[src/rtl/uart_tx_arbiter.sv]
// uart_tx_arbiter: round-robin scheduler sharing one UART transmitter among NUM_REQ byte producers
//
// Ports:
//   clk_i            system clock
//   rst_i            synchronous active-high reset
//   req_valid_i      per-requester byte-available flag
//   req_data_i       packed bytes, requester i at [i*DATA_WIDTH +: DATA_WIDTH]
//   req_par_en_i     per-requester parity enable
//   req_par_typ_i    per-requester parity type (0 even, 1 odd)
//   req_ready_o      one-hot accept strobe (combinational, IDLE only)
//   tx_p_data_o      byte to transmitter, held from capture to next capture
//   tx_data_valid_o  one-cycle launch pulse
//   tx_par_en_o      parity enable to transmitter
//   tx_par_typ_o     parity type to transmitter
//   tx_busy_i        transmitter busy
//   grant_id_o       requester owning the current frame
//   arb_err_o        one-cycle pulse when BUSY never rises after a launch
//
// Optional: define UART_TX_ARB_GUARD_EN to insert GUARD_CYCLES idle cycles after each frame.
module uart_tx_arbiter #(
    parameter int NUM_REQ       = 4,
    parameter int DATA_WIDTH    = 8,
    parameter int START_TIMEOUT = 15,
    parameter int GUARD_CYCLES  = 2
) (
    input  logic                          clk_i,
    input  logic                          rst_i,
    input  logic [NUM_REQ-1:0]            req_valid_i,
    input  logic [NUM_REQ*DATA_WIDTH-1:0] req_data_i,
    input  logic [NUM_REQ-1:0]            req_par_en_i,
    input  logic [NUM_REQ-1:0]            req_par_typ_i,
    output logic [NUM_REQ-1:0]            req_ready_o,
    output logic [DATA_WIDTH-1:0]         tx_p_data_o,
    output logic                          tx_data_valid_o,
    output logic                          tx_par_en_o,
    output logic                          tx_par_typ_o,
    input  logic                          tx_busy_i,
    output logic [$clog2(NUM_REQ)-1:0]    grant_id_o,
    output logic                          arb_err_o
);
    localparam int IW      = $clog2(NUM_REQ);
    // One counter serves both the start timeout and the guard interval.
    localparam int CNT_MAX = (START_TIMEOUT > GUARD_CYCLES) ? START_TIMEOUT : GUARD_CYCLES;
    localparam int CW      = $clog2(CNT_MAX + 1);

    typedef enum logic [2:0] {
        IDLE,
        LAUNCH,
        WAIT_BUSY,
        WAIT_DONE
`ifdef UART_TX_ARB_GUARD_EN
        , GUARD
`endif
    } state_t;

    state_t                state_q;
    logic [IW-1:0]         ptr_q;
    logic [IW-1:0]         grant_id_q;
    logic [CW-1:0]         cnt_q;
    logic [DATA_WIDTH-1:0] tx_p_data_q;
    logic                  tx_data_valid_q;
    logic                  tx_par_en_q;
    logic                  tx_par_typ_q;
    logic                  arb_err_q;
    logic [IW-1:0]         win;
    logic [IW-1:0]         idx;
    logic                  found;
    logic                  grant;
    logic [DATA_WIDTH-1:0] bytes [NUM_REQ];

    always_comb begin
        for (int i = 0; i < NUM_REQ; i++) bytes[i] = req_data_i[i*DATA_WIDTH +: DATA_WIDTH];
    end

    // Scan starts one past the last winner so every requester is reached within NUM_REQ grants.
    always_comb begin
        win   = '0;
        idx   = '0;
        found = 1'b0;
        for (int k = 1; k <= NUM_REQ; k++) begin
            idx = IW'((int'(ptr_q) + k) % NUM_REQ);
            if (!found && req_valid_i[idx]) begin
                win   = idx;
                found = 1'b1;
            end
        end
    end

    assign grant       = !rst_i && state_q == IDLE && !tx_busy_i && found;
    assign req_ready_o = grant ? NUM_REQ'(1) << win : '0;

    always_ff @(posedge clk_i) begin
        if (rst_i) begin
            state_q         <= IDLE;
            ptr_q           <= IW'(NUM_REQ - 1);
            grant_id_q      <= '0;
            cnt_q           <= '0;
            tx_p_data_q     <= '0;
            tx_data_valid_q <= 1'b0;
            tx_par_en_q     <= 1'b0;
            tx_par_typ_q    <= 1'b0;
            arb_err_q       <= 1'b0;
        end else begin
            tx_data_valid_q <= 1'b0;
            arb_err_q       <= 1'b0;
            case (state_q)
                IDLE: if (grant) begin
                    tx_p_data_q     <= bytes[win];
                    tx_par_en_q     <= req_par_en_i[win];
                    tx_par_typ_q    <= req_par_typ_i[win];
                    grant_id_q      <= win;
                    ptr_q           <= win;
                    tx_data_valid_q <= 1'b1;
                    state_q         <= LAUNCH;
                end
                LAUNCH: begin
                    cnt_q   <= '0;
                    state_q <= WAIT_BUSY;
                end
                WAIT_BUSY: if (tx_busy_i) begin
                    state_q <= WAIT_DONE;
                end else if (cnt_q == CW'(START_TIMEOUT - 1)) begin
                    arb_err_q <= 1'b1;
                    state_q   <= IDLE;
                end else begin
                    cnt_q <= cnt_q + CW'(1);
                end
`ifdef UART_TX_ARB_GUARD_EN
                WAIT_DONE: if (!tx_busy_i) begin
                    cnt_q   <= '0;
                    state_q <= GUARD;
                end
                GUARD: if (cnt_q == CW'(GUARD_CYCLES - 1)) state_q <= IDLE;
                else cnt_q <= cnt_q + CW'(1);
`else
                WAIT_DONE: if (!tx_busy_i) state_q <= IDLE;
`endif
                default: state_q <= IDLE;
            endcase
        end
    end

    assign tx_p_data_o     = tx_p_data_q;
    assign tx_data_valid_o = tx_data_valid_q;
    assign tx_par_en_o     = tx_par_en_q;
    assign tx_par_typ_o    = tx_par_typ_q;
    assign grant_id_o      = grant_id_q;
    assign arb_err_o       = arb_err_q;
endmodule

[config.mk]
export PLATFORM = ihp-sg13g2
export DESIGN_NAME = uart_tx_arbiter
export DESIGN_NICKNAME = d
export VERILOG_FILES = /design/src/rtl/uart_tx_arbiter.sv
export SDC_FILE = /design/constraint.sdc
export NUM_CORES = 1
export LEC_CHECK = 0
export ABC_AREA = 0
export ABC_CLOCK_PERIOD_IN_PS = 2370
export BUFFER_PORTS_ARGS = -buffer_cell sg13g2_buf_2
export CORE_MARGIN = 25
export CORE_UTILIZATION = 54
export CTS_BUF_LIST = sg13g2_buf_16
export CTS_CLUSTER_DIAMETER = 60
export DETAILED_ROUTE_END_ITERATION = 10
export PLACE_DENSITY_LB_ADDON = 0.25
export SETUP_SLACK_MARGIN = 0.05
export SLEW_MARGIN = 15
export SYNTH_ARGS = -nofsm -noshare
export SYNTH_HDL_FRONTEND = slang
export SYNTH_SLANG_ARGS = --single-unit
[constraint.sdc]
create_clock -name clk_i -period 2.37 [get_ports clk_i]
set_input_delay 0.474 -clock clk_i [delete_from_list [all_inputs] [get_ports clk_i]]
set_output_delay 0.474 -clock clk_i [all_outputs]
set_load 0.05 [all_outputs]
## Yosys cells after proc, flatten, opt, wreduce, memory -nomap -nowiden

Index checks and enable logic that the tools add are counted.

| storage, ports and cells | value |
|---|---|
| word-level logic and storage cells | 85 |
| input port bits | 47 |
| output and inout bits | 18 |
| register bits | 23 |

| cells by class | value |
|---|---|
| add/sub/neg operators | 5 |
| reductions and logical operators | 18 |
| shift-type cells | 1 |
| bitwise gates (word level) | 3 |
| mux-type cells | 34 |
| magnitude comparators | 6 |
| eq/ne operators | 9 |

Operators by type and width:

| cell | number |
|---|---|
| binary-select mux 8 bit (select 2 bit) | 1 |
| 2-to-1 mux 8 bit | 2 |
| less-than comparator 2 x 3 -> 1 bit, second input constant | 5 |
| binary-select mux 1 bit (select 2 bit) | 6 |
| 2-to-1 mux 1 bit | 12 |
| 2-to-1 mux 3 bit | 4 |
| 2-to-1 mux 4 bit | 3 |
| case mux 3 bit (4 select lines) | 1 |
| 2-to-1 mux 2 bit | 4 |
| inequality test 2 bit, second input constant | 4 |
| case mux 4 bit (2 select lines) | 1 |
| == test 3 x 2 -> 1 bit, second input constant | 2 |
| logical AND 1 bit | 6 |
| AND reduction 3 bit | 2 |
| logical NOT 1 bit | 5 |
| adder 2 x 1 -> 2 bit, second input constant | 2 |
| adder 2 bit, second input constant | 2 |
| adder 4 x 1 -> 4 bit, second input constant | 1 |
| == test 4 bit, second input constant | 1 |
| << shifter 1 x 2 -> 4 bit, first input constant | 1 |
| == test 3 x 1 -> 1 bit, second input constant | 1 |
| greater-or-equal comparator 3 bit, second input constant | 1 |
| logical NOT 3 bit | 1 |
| inequality test 3 bit, second input constant | 1 |
| other kinds (6) | 7 |

## Longest topological paths before layout

Gate-level depths: netlist of run 1.

| depth | value |
|---|---|
| word-level depth | 17 |
| gate-level depth with buffers | 7 |
| mapped depth without buffers | 5 |

## Least setup slack after synthesis of run 1

No wires, ideal clock.

| timing | value |
|---|---|
| kind | input-to-output |
| start point | input port req_valid_i[1] |
| end point | output port req_ready_o[2] |
| stages | 5 |
| slack | 0.413 ns |
| required time | 1.896 ns |
| arrival time | 1.483 ns |
| buffers on the path | 1 |
| path through | o21ai_1 > a21o_1 > nand2_1 > buf_1 > nor3_1 |

| on the way | value |
|---|---|
| word-level cells in the longest chain between the ends | 14 |
| elaborated cells between the ends (all ways) | 25 |
| those cells by class | shift (1); mux (17); reduce/logical (7) |

RTL lines:

| what | line | text |
|---|---|---|
| from (decl) | 28 | `input logic [NUM_REQ-1:0] req_valid_i,` |
| binary-select mux 1 bit (select 2 bit) | 82 | `if (!found && req_valid_i[idx]) begin` |
| 2-to-1 mux 1 bit (not written as such) | 82 |  |
| 2-to-1 mux 1 bit | 82 |  |
| logical NOT 1 bit | 82 |  |
| logical AND 1 bit | 82 |  |
| 2-to-1 mux 1 bit | 82 |  |
| logical NOT 1 bit | 82 |  |
| logical AND 1 bit | 82 |  |
| 2-to-1 mux 1 bit | 82 |  |
| logical NOT 1 bit | 82 |  |
| logical AND 1 bit | 82 |  |
| 2-to-1 mux 2 bit / 2-to-1 mux 1 bit (equally long branches) | 82 |  |
| << shifter 1 x 2 -> 4 bit / logical AND 1 bit (equally long branches) | 90, 89 |  |
| 2-to-1 mux 4 bit (*) | 90 | `assign req_ready_o = grant ? NUM_REQ'(1) << win : '0;` |
| to (decl) | 32 | `output logic [NUM_REQ-1:0] req_ready_o,` |

Mark *: on every way between the ends. The rest lies on a longest branch, timed or not. The select of a mux whose other input is x is not followed.

## Worst setup path after layout of run 1

| timing | value |
|---|---|
| start point | input port req_valid_i[1] |
| end point | output port req_ready_o[1] |

The elaborated chain is that of the path after synthesis.

==> report_table.html, run 1 <==
<table>
<tr><th>Metric</th><th>Value</th></tr>
<tr><th colspan="2">Floorplanning</th></tr>
<tr><td>Die boundary width</td><td>119.6 um</td></tr>
<tr><td>Placeable core area</td><td>4703 um^2</td></tr>
<tr><td>Tap Count</td><td>0</td></tr>
<tr><td>I/O pin count</td><td>65</td></tr>
<tr><td>Die extent in y</td><td>119.6 um</td></tr>
<tr><td>Number of cell rows</td><td>18</td></tr>
<tr><td>Starting density of the core</td><td>0.5567</td></tr>
<tr><td>Die footprint</td><td>14,310 um^2</td></tr>
<tr><th colspan="2">Synthesis</th></tr>
<tr><td>Number of cells produced by synthesis</td><td>177</td></tr>
<tr><td>Post-synthesis register bit count</td><td>22</td></tr>
<tr><td>Post-synthesis instance area</td><td>2618 um^2</td></tr>
<tr><td>Share of the yosys chip area belonging to registers</td><td>0.4117</td></tr>
<tr><td>Synth Area per Inst</td><td>14.79 um^2</td></tr>
<tr><td>Number of different library cells in the post-synthesis netlist</td><td>28</td></tr>
<tr><td>Count of yosys warnings during synthesis</td><td>1</td></tr>
<tr><th colspan="2">Clocking</th></tr>
<tr><td>Deepest clock path buffer count</td><td>2</td></tr>
<tr><td>Post-CTS clock slew at the launch and capture registers of the worst setup and hold paths</td><td>20 ps</td></tr>
<tr><td>Clock buffer count from CTS</td><td>5</td></tr>
<tr><td>Post-CTS Resized</td><td>0</td></tr>
<tr><td>Number of hold buffers added after CTS</td><td>0</td></tr>
<tr><td>Sink count of the clock tree</td><td>22</td></tr>
<tr><td>Clock network latency to the later pin of the worst-skew pair</td><td>130 ps</td></tr>
<tr><td>Buffers inserted during post-CTS setup optimization</td><td>0</td></tr>
<tr><td>Number of levels in the clock H-tree</td><td>2</td></tr>
<tr><td>Clock Tree Root</td><td>buf_16</td></tr>
<tr><td>TritonCTS clock tree</td><td>built</td></tr>
<tr><th colspan="2">Finish</th></tr>
<tr><td>Net count reported at finish</td><td>320</td></tr>
<tr><td>Post-route core utilization</td><td>0.7650</td></tr>
<tr><td>Share of cells above drive strength 1</td><td>0.2674</td></tr>
<tr><td>Final Instance Area</td><td>3598 um^2</td></tr>
<tr><td>Antenna Diode Count</td><td>0</td></tr>
<tr><td>Non-filler instance count after layout</td><td>273</td></tr>
<tr><td>Layout Area Growth over Synthesis</td><td>37.42%</td></tr>
<tr><th colspan="2">Pwr</th></tr>
<tr><td>Switching part of the total</td><td>0.2239</td></tr>
<tr><td>Clock power share</td><td>0.353</td></tr>
<tr><td>Cell-internal power</td><td>0.0009256 W</td></tr>
<tr><td>Peak ir drop on the vdd network</td><td>4408 uV</td></tr>
<tr><td>Leakage Power</td><td>88.79 nW</td></tr>
<tr><td>Sw power</td><td>0.0002670 W</td></tr>
<tr><td>Comb power frac</td><td>0.184</td></tr>
<tr><td>Power density over the cells</td><td>331.5 nW/um^2</td></tr>
<tr><td>Part of the power in registers</td><td>0.463</td></tr>
<tr><th colspan="2">Drt</th></tr>
<tr><td>Vias per Instance</td><td>5.846</td></tr>
<tr><td>DRC errors left</td><td>0</td></tr>
<tr><td>Aggregate routed wire length</td><td>7122 um</td></tr>
<tr><td>Metal2 wire length</td><td>3888 um</td></tr>
<tr><td>Number of iterations in the first detailed-routing pass</td><td>4</td></tr>
<tr><td>Routed wl Metal3</td><td>2795 um</td></tr>
<tr><td>Highest routed layer</td><td>Metal4</td></tr>
<tr><td>Via count</td><td>1,596</td></tr>
<tr><td>Routed Antenna Nets</td><td>0</td></tr>
<tr><td>Violation count after the first detailed-routing iteration</td><td>158</td></tr>
<tr><td>Routed wire length on Metal4</td><td>437 um</td></tr>
<tr><td>DR WL/cell</td><td>26.09 um</td></tr>
<tr><th colspan="2">Global route</th></tr>
<tr><td>Via count of the first global-routing pass</td><td>1,615</td></tr>
<tr><td>First-pass GRT wire length</td><td>11,000 um</td></tr>
<tr><td>GRT overflow</td><td>0</td></tr>
<tr><td>Pin count of the biggest net entering global routing</td><td>9</td></tr>
<tr><td>Overall global routing resource usage</td><td>0.07069</td></tr>
<tr><td>Number of antenna violations at the first check in global routing</td><td>0</td></tr>
<tr><th colspan="2">Timing</th></tr>
<tr><td>Total negative slack for setup checks</td><td>0 ps</td></tr>
<tr><td>Max Clock Freq</td><td>484.8 MHz</td></tr>
<tr><td>Worst-case clock skew</td><td>0.7557 ps</td></tr>
<tr><td>Setup repair after global routing missed its margin</td><td>false</td></tr>
<tr><td>Number of slew-limit violations in the final report</td><td>0</td></tr>
<tr><td>WHS</td><td>310.8 ps</td></tr>
<tr><td>Post-route minimum period</td><td>2063 ps</td></tr>
<tr><td>Worst Max-Slew Pin Slew</td><td>350.2 ps</td></tr>
<tr><td>Final Cycle Share</td><td>0.8704</td></tr>
<tr><td>Final Hold Viols</td><td>0</td></tr>
<tr><td>Final setup violation count</td><td>0</td></tr>
<tr><td>Relative slew slack</td><td>0.8603</td></tr>
<tr><td>Pins over their fanout limit</td><td>0</td></tr>
<tr><th colspan="2">Worst setup path</th></tr>
<tr><td>Worst r2r path cells</td><td>6</td></tr>
<tr><td>Signal arrival time at the worst endpoint</td><td>1590 ps</td></tr>
<tr><td>Origin of the critical flop-to-flop path</td><td>ptr_q[1]</td></tr>
<tr><td>Category of the worst setup path capture point</td><td>output pin</td></tr>
<tr><td>Terminus of the critical flop-to-flop path</td><td>tx_p_data_o[7]</td></tr>
<tr><td>Source of the critical timing path</td><td>req_valid_i[1]</td></tr>
<tr><td>Critical Path Sink</td><td>req_ready_o[1]</td></tr>
<tr><td>Required time of the critical path</td><td>1900 ps</td></tr>
<tr><td>Worst reg2reg setup slack</td><td>960 ps</td></tr>
<tr><td>Worst setup SP type</td><td>input pin</td></tr>
<tr><td>Highest fanout seen on the critical path</td><td>8</td></tr>
<tr><td>Crit Path Category</td><td>input pin to output pin</td></tr>
<tr><th colspan="2">Hold path</th></tr>
<tr><td>Hold Path Class</td><td>flip-flop to flip-flop</td></tr>
<tr><td>Min-delay src</td><td>grant_id_o[1]</td></tr>
<tr><td>WHS Path Cells</td><td>2</td></tr>
<tr><th colspan="2">Placement</th></tr>
<tr><td>Number of input and output port buffers inserted</td><td>64</td></tr>
<tr><td>Placer congestion estimate</td><td>0.5600</td></tr>
<tr><td>Half-perimeter wire length after placement</td><td>5654 um</td></tr>
<tr><td>Placed cell areas</td><td>3360 um^2</td></tr>
<tr><td>Number of cells in the design after placement</td><td>266</td></tr>
<tr><th colspan="2">Run</th></tr>
<tr><td>Max Cap Violations</td><td>0</td></tr>
<tr><th colspan="2">Run status</th></tr>
<tr><td>Run status</td><td>finished clean</td></tr>
</table>
state kept, by name, indices dropped and copies added, names as in the netlist:
signal / cells
tx_data_valid_o: 1
tx_par_typ_o: 1
grant_id_o: 2
ptr_q: 2
arb_err_o: 1
cnt_q: 4
tx_par_en_o: 1
tx_p_data_o: 8
state_q: 2
critical path: stages:
cell and delay (ps):
buf_2 90, nor2b_1 150, a21oi_1 200, nand2_1 180, buf_1 220, and2_1 130, buf_2 150
power by group through the flow:
stage | combinational (W) | sequential [W] | clock, W
2_1_floorplan | 0.000103 | 0.000592 | 0
3_3_place_gp | 0.000212 | 0.000555 | 0
3_5_place_dp | 0.000215 | 0.000556 | 0
4_1_cts | 0.000218 | 0.000553 | 0.000428
5_1_grt | 0.000239 | 0.000556 | 0.000447
6_report | 0.000219 | 0.000553 | 0.000421
cell usage in the layout (no fill, tap or decap):
| master | count |
|---|---|
| mux2_1 | 1 |
| nor3_2 | 1 |
| nand3_1 | 6 |
| tiehi | 22 |
| dfrbpq_1 | 22 |
| nor3_1 | 5 |
| nor4_2 | 2 |
| inv_1 | 17 |
| nand4_1 | 1 |
| nor2b_1 | 3 |
| buf_1 | 15 |
| or3_1 | 1 |
| and2_1 | 3 |
| xor2_1 | 2 |
| a22oi_1 | 2 |
| nand2b_1 | 3 |
| nor2_1 | 7 |
| or4_1 | 1 |
| and4_1 | 2 |
| a21oi_1 | 9 |
| nand2_1 | 10 |
| buf_2 | 64 |
| nor4_1 | 13 |
| o21ai_1 | 27 |
| buf_16 | 5 |
| a221oi_1 | 9 |
| a21o_1 | 19 |
| nor2_2 | 1 |
cells in the mapped netlist:
master,number,area share
dfrbpq_1,22,0.41
a21o_1,19,0.092
nand2_1,10,0.028
nor4_1,13,0.054
a21oi_1,9,0.031
nor3_1,5,0.017
a22oi_1,2,0.0083
buf_1,6,0.017
nand4_1,1,0.0042
and4_1,2,0.011
nor4_2,2,0.017
xor2_1,2,0.011
or3_1,1,0.0049
a221oi_1,9,0.050
or4_1,1,0.0055
nand2b_1,3,0.010
nor2_1,7,0.019
o21ai_1,27,0.094
nand3_1,6,0.021
mux2_1,1,0.0069
nor2b_1,3,0.010
buf_4,2,0.011
inv_1,15,0.031
and2_1,3,0.010
nor3_2,1,0.0062
nor2_2,1,0.0042
buf_2,3,0.010
tiehi,1,0.0028
layer usage:
| layer | track usage | up-vias |
|---|---|---|
| Metal5 | 0 | - |
| Metal3 | 0.09676 | 59 |
| Metal2 | 0.1934 | 697 |
| Metal1 | - | 840 |
| Metal4 | 0.004977 | 0 |
worst min-delay path by stage:
stage	end	slack, ps
finish	grant_id_o[1]	310
global route	grant_id_o[1]	340
CTS	cnt_q[3]	310
detailed placement	cnt_q[3]	310
global placement	grant_id_o[1]	290
floorplan	cnt_q[3]	290
kinds of logic (layout without fill, tap and decap cells):
| logic type | Yosys count | in the layout | synth area share |
|---|---|---|---|
| AO/OA/AOI/OAI | 66 | 66 | 0.2751 |
| XOR/XNOR | 2 | 2 | 0.01109 |
| buffers and inverters | 26 | 101 | 0.06930 |
| flip-flops | 22 | 22 | 0.4117 |
| multiplexers | 1 | 1 | 0.006930 |
| other | 1 | 22 | 0.002772 |
| AND/OR/NAND/NOR | 59 | 59 | 0.2232 |
final cells by class:
class	instances	area, um^2
Multi-Input combinational cell	128	1352
Fill cell	239	1105
Sequential cell	22	1078
Timing Repair Buffer	79	689.5
Clock buffer	5	226.8
Tie cell	22	159.7
Inverter	15	81.65
Clock inverter	2	10.89
metrics by stage:
stage / worst slack (ps) / total power (W)
after CTS: 324.0 / 0.001199
after global placement: 458.2 / 0.0007671
final: 307.2 / 0.001193
after floorplan: 412.8 / 0.0006949
after global routing: 207.8 / 0.001242
after detailed placement: 359.9 / 0.0007708
(Power assumes the default switching activity.)
==> inputs of run 2 (changes only) <==
ABC_CLOCK_PERIOD_IN_PS = 2300   (was 2370)
CELL_PAD_IN_SITES_DETAIL_PLACEMENT = 2   (was not set)
CELL_PAD_IN_SITES_GLOBAL_PLACEMENT = 2   (was not set)
CORE_UTILIZATION = 30   (was 54)
PLACE_DENSITY = 0.89   (was not set)
PLACE_DENSITY_LB_ADDON = not set   (was 0.25)
clock period = 2.3 ns   (was 2.37 ns; I/O delays follow)
==> run 2 against run 1 <==
Against the previous run:
- core utilization fell by 34 points
- count of clock-buffer cells in the layout unchanged
- final area unchanged
- combinational power increased by 6%
- flip-flop and latch count did not move
- sequential power grew 3%
- critical path type unchanged
- largest cell class unchanged
==> report_table.html, run 2 (same netlist as run 1, synthesis figures left out) <==
<table>
<tr><th>Metric</th><th>Value</th></tr>
<tr><th colspan="2">Drt</th></tr>
<tr><td>Number of iterations in the first detailed-routing pass</td><td>4 (unchanged)</td></tr>
<tr><td>DR WL/cell</td><td>30.70 um (+18%)</td></tr>
<tr><td>Aggregate routed wire length</td><td>8382 um (+18%)</td></tr>
<tr><td>DRC errors left</td><td>0 (unchanged)</td></tr>
<tr><td>Routed wire length on Metal4</td><td>73 um (-83%)</td></tr>
<tr><td>Violation count after the first detailed-routing iteration</td><td>106 (-33%)</td></tr>
<tr><td>Via count</td><td>1,555 (-2.6%)</td></tr>
<tr><td>Routed Antenna Nets</td><td>0 (unchanged)</td></tr>
<tr><td>Vias per Instance</td><td>5.696 (-2.6%)</td></tr>
<tr><td>Metal2 wire length</td><td>5041 um (+30%)</td></tr>
<tr><td>Routed wl Metal3</td><td>3266 um (+17%)</td></tr>
<tr><th colspan="2">Floorplanning</th></tr>
<tr><td>Die footprint</td><td>20,570 um^2 (+44%)</td></tr>
<tr><td>Die boundary width</td><td>143.4 um (+20%)</td></tr>
<tr><td>Number of cell rows</td><td>24 (+6)</td></tr>
<tr><td>Starting density of the core</td><td>0.3115 (-0.2452)</td></tr>
<tr><td>Placeable core area</td><td>8404 um^2 (+79%)</td></tr>
<tr><td>Die extent in y</td><td>143.4 um (+20%)</td></tr>
<tr><td>Tap Count</td><td>0 (unchanged)</td></tr>
<tr><td>I/O pin count</td><td>65 (unchanged)</td></tr>
<tr><th colspan="2">Global route</th></tr>
<tr><td>Pin count of the biggest net entering global routing</td><td>9 (unchanged)</td></tr>
<tr><td>GRT overflow</td><td>0 (unchanged)</td></tr>
<tr><td>Number of antenna violations at the first check in global routing</td><td>0 (unchanged)</td></tr>
<tr><td>Via count of the first global-routing pass</td><td>1,755 (+8.7%)</td></tr>
<tr><td>First-pass GRT wire length</td><td>12,560 um (+14%)</td></tr>
<tr><td>Overall global routing resource usage</td><td>0.05743 (-0.01326)</td></tr>
<tr><th colspan="2">Pwr</th></tr>
<tr><td>Peak ir drop on the vdd network</td><td>2630 uV (-40%)</td></tr>
<tr><td>Total Power</td><td>0.001247 W (+4.6%)</td></tr>
<tr><td>Leakage Power</td><td>308.3 nW (+250%)</td></tr>
<tr><td>Power density over the cells</td><td>346.6 nW/um^2 (+4.6%)</td></tr>
<tr><th colspan="2">Finish</th></tr>
<tr><td>Commonest cells after routing, fill and taps aside</td><td>buf_2 (64), o21ai_1 (27), dfrbpq_1 (22), tiehi (22), a21o_1 (19)</td></tr>
<tr><td>Antenna Diode Count</td><td>0 (unchanged)</td></tr>
<tr><td>Net count reported at finish</td><td>320 (unchanged)</td></tr>
<tr><td>Layout Area Growth over Synthesis</td><td>37.42% (unchanged)</td></tr>
<tr><td>Non-filler instance count after layout</td><td>273 (unchanged)</td></tr>
<tr><td>Most common cell after layout, fill and taps aside</td><td>buf_2</td></tr>
<tr><td>Largest register FFs</td><td>8 (unchanged)</td></tr>
<tr><td>Final Instance Area</td><td>3598 um^2 (unchanged)</td></tr>
<tr><td>Share of cells above drive strength 1</td><td>0.2674 (unchanged)</td></tr>
<tr><td>Number of filler instances in the final layout</td><td>605 (+150%)</td></tr>
<tr><th colspan="2">Timing</th></tr>
<tr><td>Worst Max-Slew Pin Slew</td><td>416.2 ps (+65.94 ps)</td></tr>
<tr><td>Final setup violation count</td><td>0 (unchanged)</td></tr>
<tr><td>Final Cycle Share</td><td>0.8687</td></tr>
<tr><td>Final Hold Viols</td><td>0 (unchanged)</td></tr>
<tr><td>Post-route minimum period</td><td>1998 ps</td></tr>
<tr><td>Relative slew slack</td><td>0.8340 (-0.02630)</td></tr>
<tr><td>Worst-case clock skew</td><td>1.577 ps (+0.8211 ps)</td></tr>
<tr><td>Number of slew-limit violations in the final report</td><td>0 (unchanged)</td></tr>
<tr><td>Setup repair after global routing missed its margin</td><td>false</td></tr>
<tr><td>Pins over their fanout limit</td><td>0 (unchanged)</td></tr>
<tr><td>Max Clock Freq</td><td>500.5 MHz</td></tr>
<tr><td>Total negative slack for setup checks</td><td>0 ps (unchanged)</td></tr>
<tr><th colspan="2">Clocking</th></tr>
<tr><td>Post-CTS Resized</td><td>0 (unchanged)</td></tr>
<tr><td>Number of levels in the clock H-tree</td><td>2 (unchanged)</td></tr>
<tr><td>TritonCTS clock tree</td><td>built</td></tr>
<tr><td>Clock buffer count from CTS</td><td>5 (unchanged)</td></tr>
<tr><td>Buffers inserted during post-CTS setup optimization</td><td>0 (unchanged)</td></tr>
<tr><td>Clock network latency to the later pin of the worst-skew pair</td><td>140 ps (about the same)</td></tr>
<tr><td>Sink count of the clock tree</td><td>22 (unchanged)</td></tr>
<tr><td>Clock Tree Root</td><td>buf_16</td></tr>
<tr><td>Deepest clock path buffer count</td><td>2 (unchanged)</td></tr>
<tr><td>Number of hold buffers added after CTS</td><td>0 (unchanged)</td></tr>
<tr><td>Post-CTS clock slew at the launch and capture registers of the worst setup and hold paths</td><td>20 ps (about the same)</td></tr>
<tr><th colspan="2">Worst setup path</th></tr>
<tr><td>Worst setup SP type</td><td>input pin</td></tr>
<tr><td>Source of the critical timing path</td><td>req_valid_i[1]</td></tr>
<tr><td>Origin of the critical flop-to-flop path</td><td>ptr_q[1]</td></tr>
<tr><td>Signal arrival time at the worst endpoint</td><td>1540 ps (-50 ps)</td></tr>
<tr><td>Required time of the critical path</td><td>1840 ps (-60 ps)</td></tr>
<tr><td>Crit Path Category</td><td>input pin to output pin</td></tr>
<tr><td>Highest fanout seen on the critical path</td><td>7 (-1)</td></tr>
<tr><td>Category of the worst setup path capture point</td><td>output pin</td></tr>
<tr><th colspan="2">Placement</th></tr>
<tr><td>Number of cells in the design after placement</td><td>266 (unchanged)</td></tr>
<tr><td>Number of input and output port buffers inserted</td><td>64 (unchanged)</td></tr>
<tr><td>Placed cell areas</td><td>3360 um^2 (unchanged)</td></tr>
<tr><td>Placer congestion estimate</td><td>0.5179 (-7.5%)</td></tr>
<tr><td>Half-perimeter wire length after placement</td><td>6995 um (+24%)</td></tr>
<tr><th colspan="2">Run status</th></tr>
<tr><td>Run status</td><td>finished clean</td></tr>
<tr><th colspan="2">Hold path</th></tr>
<tr><td>Hold Path Class</td><td>flip-flop to flip-flop</td></tr>
<tr><td>Min-delay src</td><td>grant_id_o[1]</td></tr>
<tr><th colspan="2">Run</th></tr>
<tr><td>Max Cap Violations</td><td>0 (unchanged)</td></tr>
</table>
run 2: cell counts in the layout (fill, tap and decap cells not counted):
No cell type changed its count.
run 2: per-layer routing:
| layer | vias up | track usage | share of wire |
|---|---|---|---|
| Metal5 | - | 0 | 0 |
| Metal4 | 0 | 0.001839 | 0.0087 |
| Metal3 | 13 | 0.07892 | 0.39 |
| Metal2 | 705 | 0.1590 | 0.60 |
| Metal1 | 837 | - | - |
run 2: path summary, 6_finish.rpt:
kind	to	slack, ps	cells past startpoint
worst max-delay path	req_ready_o[2]	300	6
worst min-delay path	grant_id_o[1]	300	2
worst max register to register	tx_p_data_o[1]	870	6
worst min register to register	grant_id_o[1]	300	2
run 2: stage by stage:
stage | util | setup WS, ps | hold slack [ps]
after floorplan | - | 370.8 | 286.8
after global placement | 0.3998 | 406.9 | 291.5
after detailed placement | 0.3998 | 360.3 | 295.5
after CTS | 0.4281 | 320.7 | 301.5
after global routing | 0.4281 | 188.2 | 316.1
final | 0.4281 | 302.1 | 296.3
run 2: power breakdown:
part / total (W) / internal, W / switching (W)
clock: 0.000445 / 0.000319 / 0.000126
combinational: 0.000233 / 0.0000800 / 0.000153
sequential: 0.000569 / 0.000555 / 0.0000143
total: 0.00125 / 0.000954 / 0.000293
run 2: cell type report:
class                           instances  area [um^2]  share of cell area
Multi-Input combinational cell        128         1352              0.3757
Sequential cell                        22         1078              0.2995
Timing Repair Buffer                   79        689.5              0.1916
Clock buffer                            5        226.8             0.06304
Tie cell                               22        159.7             0.04438
Inverter                               15        81.65             0.02269
Clock inverter                          2        10.89            0.003026
run 2: critical path, cell delays in order:
cell and delay, ps:
buf_2 90, nor2b_1 100, a21oi_1 250, nand2_1 270
nor3_1 180, buf_2 190
==> inputs of run 3 (changes only) <==
CELL_PAD_IN_SITES_DETAIL_PLACEMENT = 1   (was 2)
CELL_PAD_IN_SITES_GLOBAL_PLACEMENT = 1   (was 2)
CORE_MARGIN = not set   (was 25)
CORE_UTILIZATION = 37   (was 30)
PLACE_DENSITY = 0.88   (was 0.89)
==> run 3 against run 2 <==
Against the previous run:
- clock skew about the same
- first-iteration DRC count down 36%
- setup slack better by 83 ps
- global-route usage up 1.2 points
- final area up 0.20%
- count of clock-buffer cells in the layout unchanged
- routed wire length down 17%
- maximum frequency up 4.3%
- register-to-register slack better by 40 ps
- flip-flop and latch count unchanged
- hold slack better by 8.5 ps
- non-clock buffer count up 1
- highest routed layer unchanged
==> report_table.html, run 3 (same netlist as run 1, synthesis figures left out) <==
<table>
<tr><th>Metric</th><th>Value</th></tr>
<tr><th colspan="2">Floorplanning</th></tr>
<tr><td>Die footprint</td><td>14,190 um^2 (-31%)</td></tr>
<tr><td>Placeable core area</td><td>6630 um^2 (-21%)</td></tr>
<tr><td>Starting density of the core</td><td>0.3949 (+0.08338)</td></tr>
<tr><td>Die boundary width</td><td>119.1 um (-17%)</td></tr>
<tr><td>Die extent in y</td><td>119.1 um (-17%)</td></tr>
<tr><td>I/O pin count</td><td>65 (unchanged)</td></tr>
<tr><td>Number of cell rows</td><td>21 (-13%)</td></tr>
<tr><td>Tap Count</td><td>0 (unchanged)</td></tr>
<tr><th colspan="2">Drt</th></tr>
<tr><td>Routed Antenna Nets</td><td>0 (unchanged)</td></tr>
<tr><td>DR WL/cell</td><td>25.47 um (-17%)</td></tr>
<tr><td>Vias per Instance</td><td>5.803 (+1.9%)</td></tr>
<tr><td>Metal2 wire length</td><td>3844 um (-24%)</td></tr>
<tr><td>Violation count after the first detailed-routing iteration</td><td>68 (-36%)</td></tr>
<tr><td>Via count</td><td>1,590 (+2.3%)</td></tr>
<tr><td>Number of iterations in the first detailed-routing pass</td><td>4 (unchanged)</td></tr>
<tr><td>Routed wire length on Metal4</td><td>160 um (+120%)</td></tr>
<tr><td>Aggregate routed wire length</td><td>6978 um (-17%)</td></tr>
<tr><td>Routed wl Metal3</td><td>2973 um (-9.0%)</td></tr>
<tr><td>DRC errors left</td><td>0 (unchanged)</td></tr>
<tr><th colspan="2">Clocking</th></tr>
<tr><td>Clock network latency to the later pin of the worst-skew pair</td><td>140 ps (about the same)</td></tr>
<tr><td>Clock Tree Root</td><td>buf_16</td></tr>
<tr><td>Deepest clock path buffer count</td><td>2 (unchanged)</td></tr>
<tr><td>TritonCTS clock tree</td><td>built</td></tr>
<tr><td>Post-CTS Resized</td><td>0 (unchanged)</td></tr>
<tr><td>Post-CTS clock slew at the launch and capture registers of the worst setup and hold paths</td><td>20 ps (about the same)</td></tr>
<tr><td>Number of hold buffers added after CTS</td><td>0 (unchanged)</td></tr>
<tr><td>Sink count of the clock tree</td><td>22 (unchanged)</td></tr>
<tr><td>Number of levels in the clock H-tree</td><td>2 (unchanged)</td></tr>
<tr><td>Clock buffer count from CTS</td><td>5 (unchanged)</td></tr>
<tr><td>Buffers inserted during post-CTS setup optimization</td><td>0 (unchanged)</td></tr>
<tr><th colspan="2">Finish</th></tr>
<tr><td>Share of cells above drive strength 1</td><td>0.2664 (-0.0009759)</td></tr>
<tr><td>Layout Area Growth over Synthesis</td><td>37.70%</td></tr>
<tr><td>Commonest cells after routing, fill and taps aside</td><td>buf_2 (64), o21ai_1 (27), dfrbpq_1 (22), tiehi (22), a21o_1 (19)</td></tr>
<tr><td>Net count reported at finish</td><td>321 (+0.31%)</td></tr>
<tr><td>Largest register FFs</td><td>8 (unchanged)</td></tr>
<tr><td>Most common cell after layout, fill and taps aside</td><td>buf_2</td></tr>
<tr><td>Antenna Diode Count</td><td>0 (unchanged)</td></tr>
<tr><th colspan="2">Pwr</th></tr>
<tr><td>Clock power share</td><td>0.358 (about the same)</td></tr>
<tr><td>Power density over the cells</td><td>344.2 nW/um^2 (-0.69%)</td></tr>
<tr><td>Total Power</td><td>0.001241 W (-0.49%)</td></tr>
<tr><td>Cell-internal power</td><td>0.0009545 W (about the same)</td></tr>
<tr><td>Peak ir drop on the vdd network</td><td>1516 uV (-42%)</td></tr>
<tr><td>Sw power</td><td>0.0002862 W (-2.2%)</td></tr>
<tr><td>Switching part of the total</td><td>0.2306 (-0.004072)</td></tr>
<tr><td>Leakage Power</td><td>179.1 nW (-42%)</td></tr>
<tr><td>Comb power frac</td><td>0.183 (-0.004)</td></tr>
<tr><td>Part of the power in registers</td><td>0.460 (+0.003)</td></tr>
<tr><th colspan="2">Global route</th></tr>
<tr><td>Pin count of the biggest net entering global routing</td><td>9 (unchanged)</td></tr>
<tr><td>Via count of the first global-routing pass</td><td>1,646 (-6.2%)</td></tr>
<tr><td>GRT overflow</td><td>0 (unchanged)</td></tr>
<tr><td>First-pass GRT wire length</td><td>10,650 um (-15%)</td></tr>
<tr><td>Number of antenna violations at the first check in global routing</td><td>0 (unchanged)</td></tr>
<tr><td>Overall global routing resource usage</td><td>0.06893 (+0.01150)</td></tr>
<tr><th colspan="2">Timing</th></tr>
<tr><td>Total negative slack for setup checks</td><td>0 ps (unchanged)</td></tr>
<tr><td>Pins over their fanout limit</td><td>0 (unchanged)</td></tr>
<tr><td>Setup repair after global routing missed its margin</td><td>false</td></tr>
<tr><td>Max Clock Freq</td><td>522.1 MHz (+4.3%)</td></tr>
<tr><td>Relative slew slack</td><td>0.8918 (+0.05782)</td></tr>
<tr><td>Post-route minimum period</td><td>1915 ps (-82.71 ps)</td></tr>
<tr><td>Final Hold Viols</td><td>0 (unchanged)</td></tr>
<tr><td>Final setup violation count</td><td>0 (unchanged)</td></tr>
<tr><td>Worst-case clock skew</td><td>1.159 ps (-0.4175 ps)</td></tr>
<tr><td>Final Cycle Share</td><td>0.8327 (-0.03596)</td></tr>
<tr><td>Worst Max-Slew Pin Slew</td><td>271.2 ps (-145.0 ps)</td></tr>
<tr><td>Number of slew-limit violations in the final report</td><td>0 (unchanged)</td></tr>
<tr><th colspan="2">Worst setup path</th></tr>
<tr><td>Signal arrival time at the worst endpoint</td><td>1460 ps (-80 ps)</td></tr>
<tr><td>Required time of the critical path</td><td>1840 ps (about the same)</td></tr>
<tr><td>Critical Path Sink</td><td>req_ready_o[2]</td></tr>
<tr><td>Highest fanout seen on the critical path</td><td>7 (unchanged)</td></tr>
<tr><td>Worst path bufs/invs</td><td>2 (unchanged)</td></tr>
<tr><td>Worst setup SP type</td><td>input pin</td></tr>
<tr><td>Worst reg2reg setup slack</td><td>910 ps (+40 ps)</td></tr>
<tr><td>Most common cell type on the critical path</td><td>buf_2</td></tr>
<tr><td>Count of cell instances traversed by the critical path</td><td>6 (unchanged)</td></tr>
<tr><td>Terminus of the critical flop-to-flop path</td><td>tx_p_data_o[5]</td></tr>
<tr><td>Origin of the critical flop-to-flop path</td><td>ptr_q[1]</td></tr>
<tr><td>Worst r2r path cells</td><td>7 (+1)</td></tr>
<tr><td>Crit Path Category</td><td>input pin to output pin</td></tr>
<tr><td>Worst path slowest cell</td><td>nand2_1</td></tr>
<tr><td>Cell class contributing the biggest share of worst-path delay</td><td>simple AND/OR/NAND/NOR gates</td></tr>
<tr><td>Ordered cell list for the critical path</td><td>buf_2, nor2b_1, a21oi_1, nand2_1, nor3_1, buf_2</td></tr>
<tr><td>Source of the critical timing path</td><td>req_valid_i[1]</td></tr>
<tr><td>Category of the worst setup path capture point</td><td>output pin</td></tr>
<tr><td>Biggest cell delay along the critical path</td><td>250 ps (-20 ps)</td></tr>
<tr><th colspan="2">Placement</th></tr>
<tr><td>Half-perimeter wire length after placement</td><td>5666 um (-19%)</td></tr>
<tr><td>Number of input and output port buffers inserted</td><td>64 (unchanged)</td></tr>
<tr><td>Placer congestion estimate</td><td>0.5615 (+8.4%)</td></tr>
<tr><th colspan="2">Run status</th></tr>
<tr><td>Run status</td><td>finished clean</td></tr>
<tr><th colspan="2">Run</th></tr>
<tr><td>Max Cap Violations</td><td>0 (unchanged)</td></tr>
<tr><th colspan="2">Hold path</th></tr>
<tr><td>Hold Path Class</td><td>flip-flop to flip-flop</td></tr>
<tr><td>WHS Path Cells</td><td>2 (unchanged)</td></tr>
</table>
[run 3: worst min path at each step]
stage / startpoint / to
CTS: grant_id_o[1] / grant_id_o[1]
global route: grant_id_o[1] / grant_id_o[1]
global placement: grant_id_o[1] / grant_id_o[1]
finish: grant_id_o[1] / grant_id_o[1]
floorplan: cnt_q[3] / cnt_q[3]
detailed placement: grant_id_o[1] / grant_id_o[1]
[run 3: cell type report]
cell class | instances | area [um^2]
fillers | 489 | 3025
multi-input cells | 128 | 1352
flip-flops and latches | 22 | 1078
repair buffers | 80 | 696.7
clock buffers | 5 | 226.8
tie cells | 22 | 159.7
inverters | 15 | 81.65
clock inverters | 2 | 10.89
[run 3: power by group through the flow]
stage	clock network, W	logic [W]	registers [W]
6_report	0.000444	0.000227	0.000570
5_1_grt	0.000466	0.000248	0.000573
4_1_cts	0.000447	0.000227	0.000570
3_5_place_dp	0	0.000225	0.000574
3_3_place_gp	0	0.000221	0.000573
2_1_floorplan	0	0.000106	0.000610
[run 3: per-stage QoR]
stage                 util  area [um^2]  setup WS, ps  hold slack [ps]  std cells
floorplan                -         2771         370.8            286.8        198
global placement    0.5079         3368         481.2            291.7        267
detailed placement  0.5079         3368         386.5            303.3        267
CTS                 0.5438         3605         382.0            309.1        274
global route        0.5438         3605         292.8            321.2        274
finish              0.5438         3605         384.8            304.8        274
[run 3: metal layers]
metal   share of wire  up-vias  GRT usage
Metal3           0.43       33     0.1032
Metal5              0        -          0
Metal2           0.55      719     0.1823
Metal4          0.023        0          0
Metal1              -      838          -
[run 3: worst min-delay path: cells and delay by family, from the launching register on]
kind	cells	cell delay (ps)
flops	1	170
compound gates	1	60
simple gates	1	40
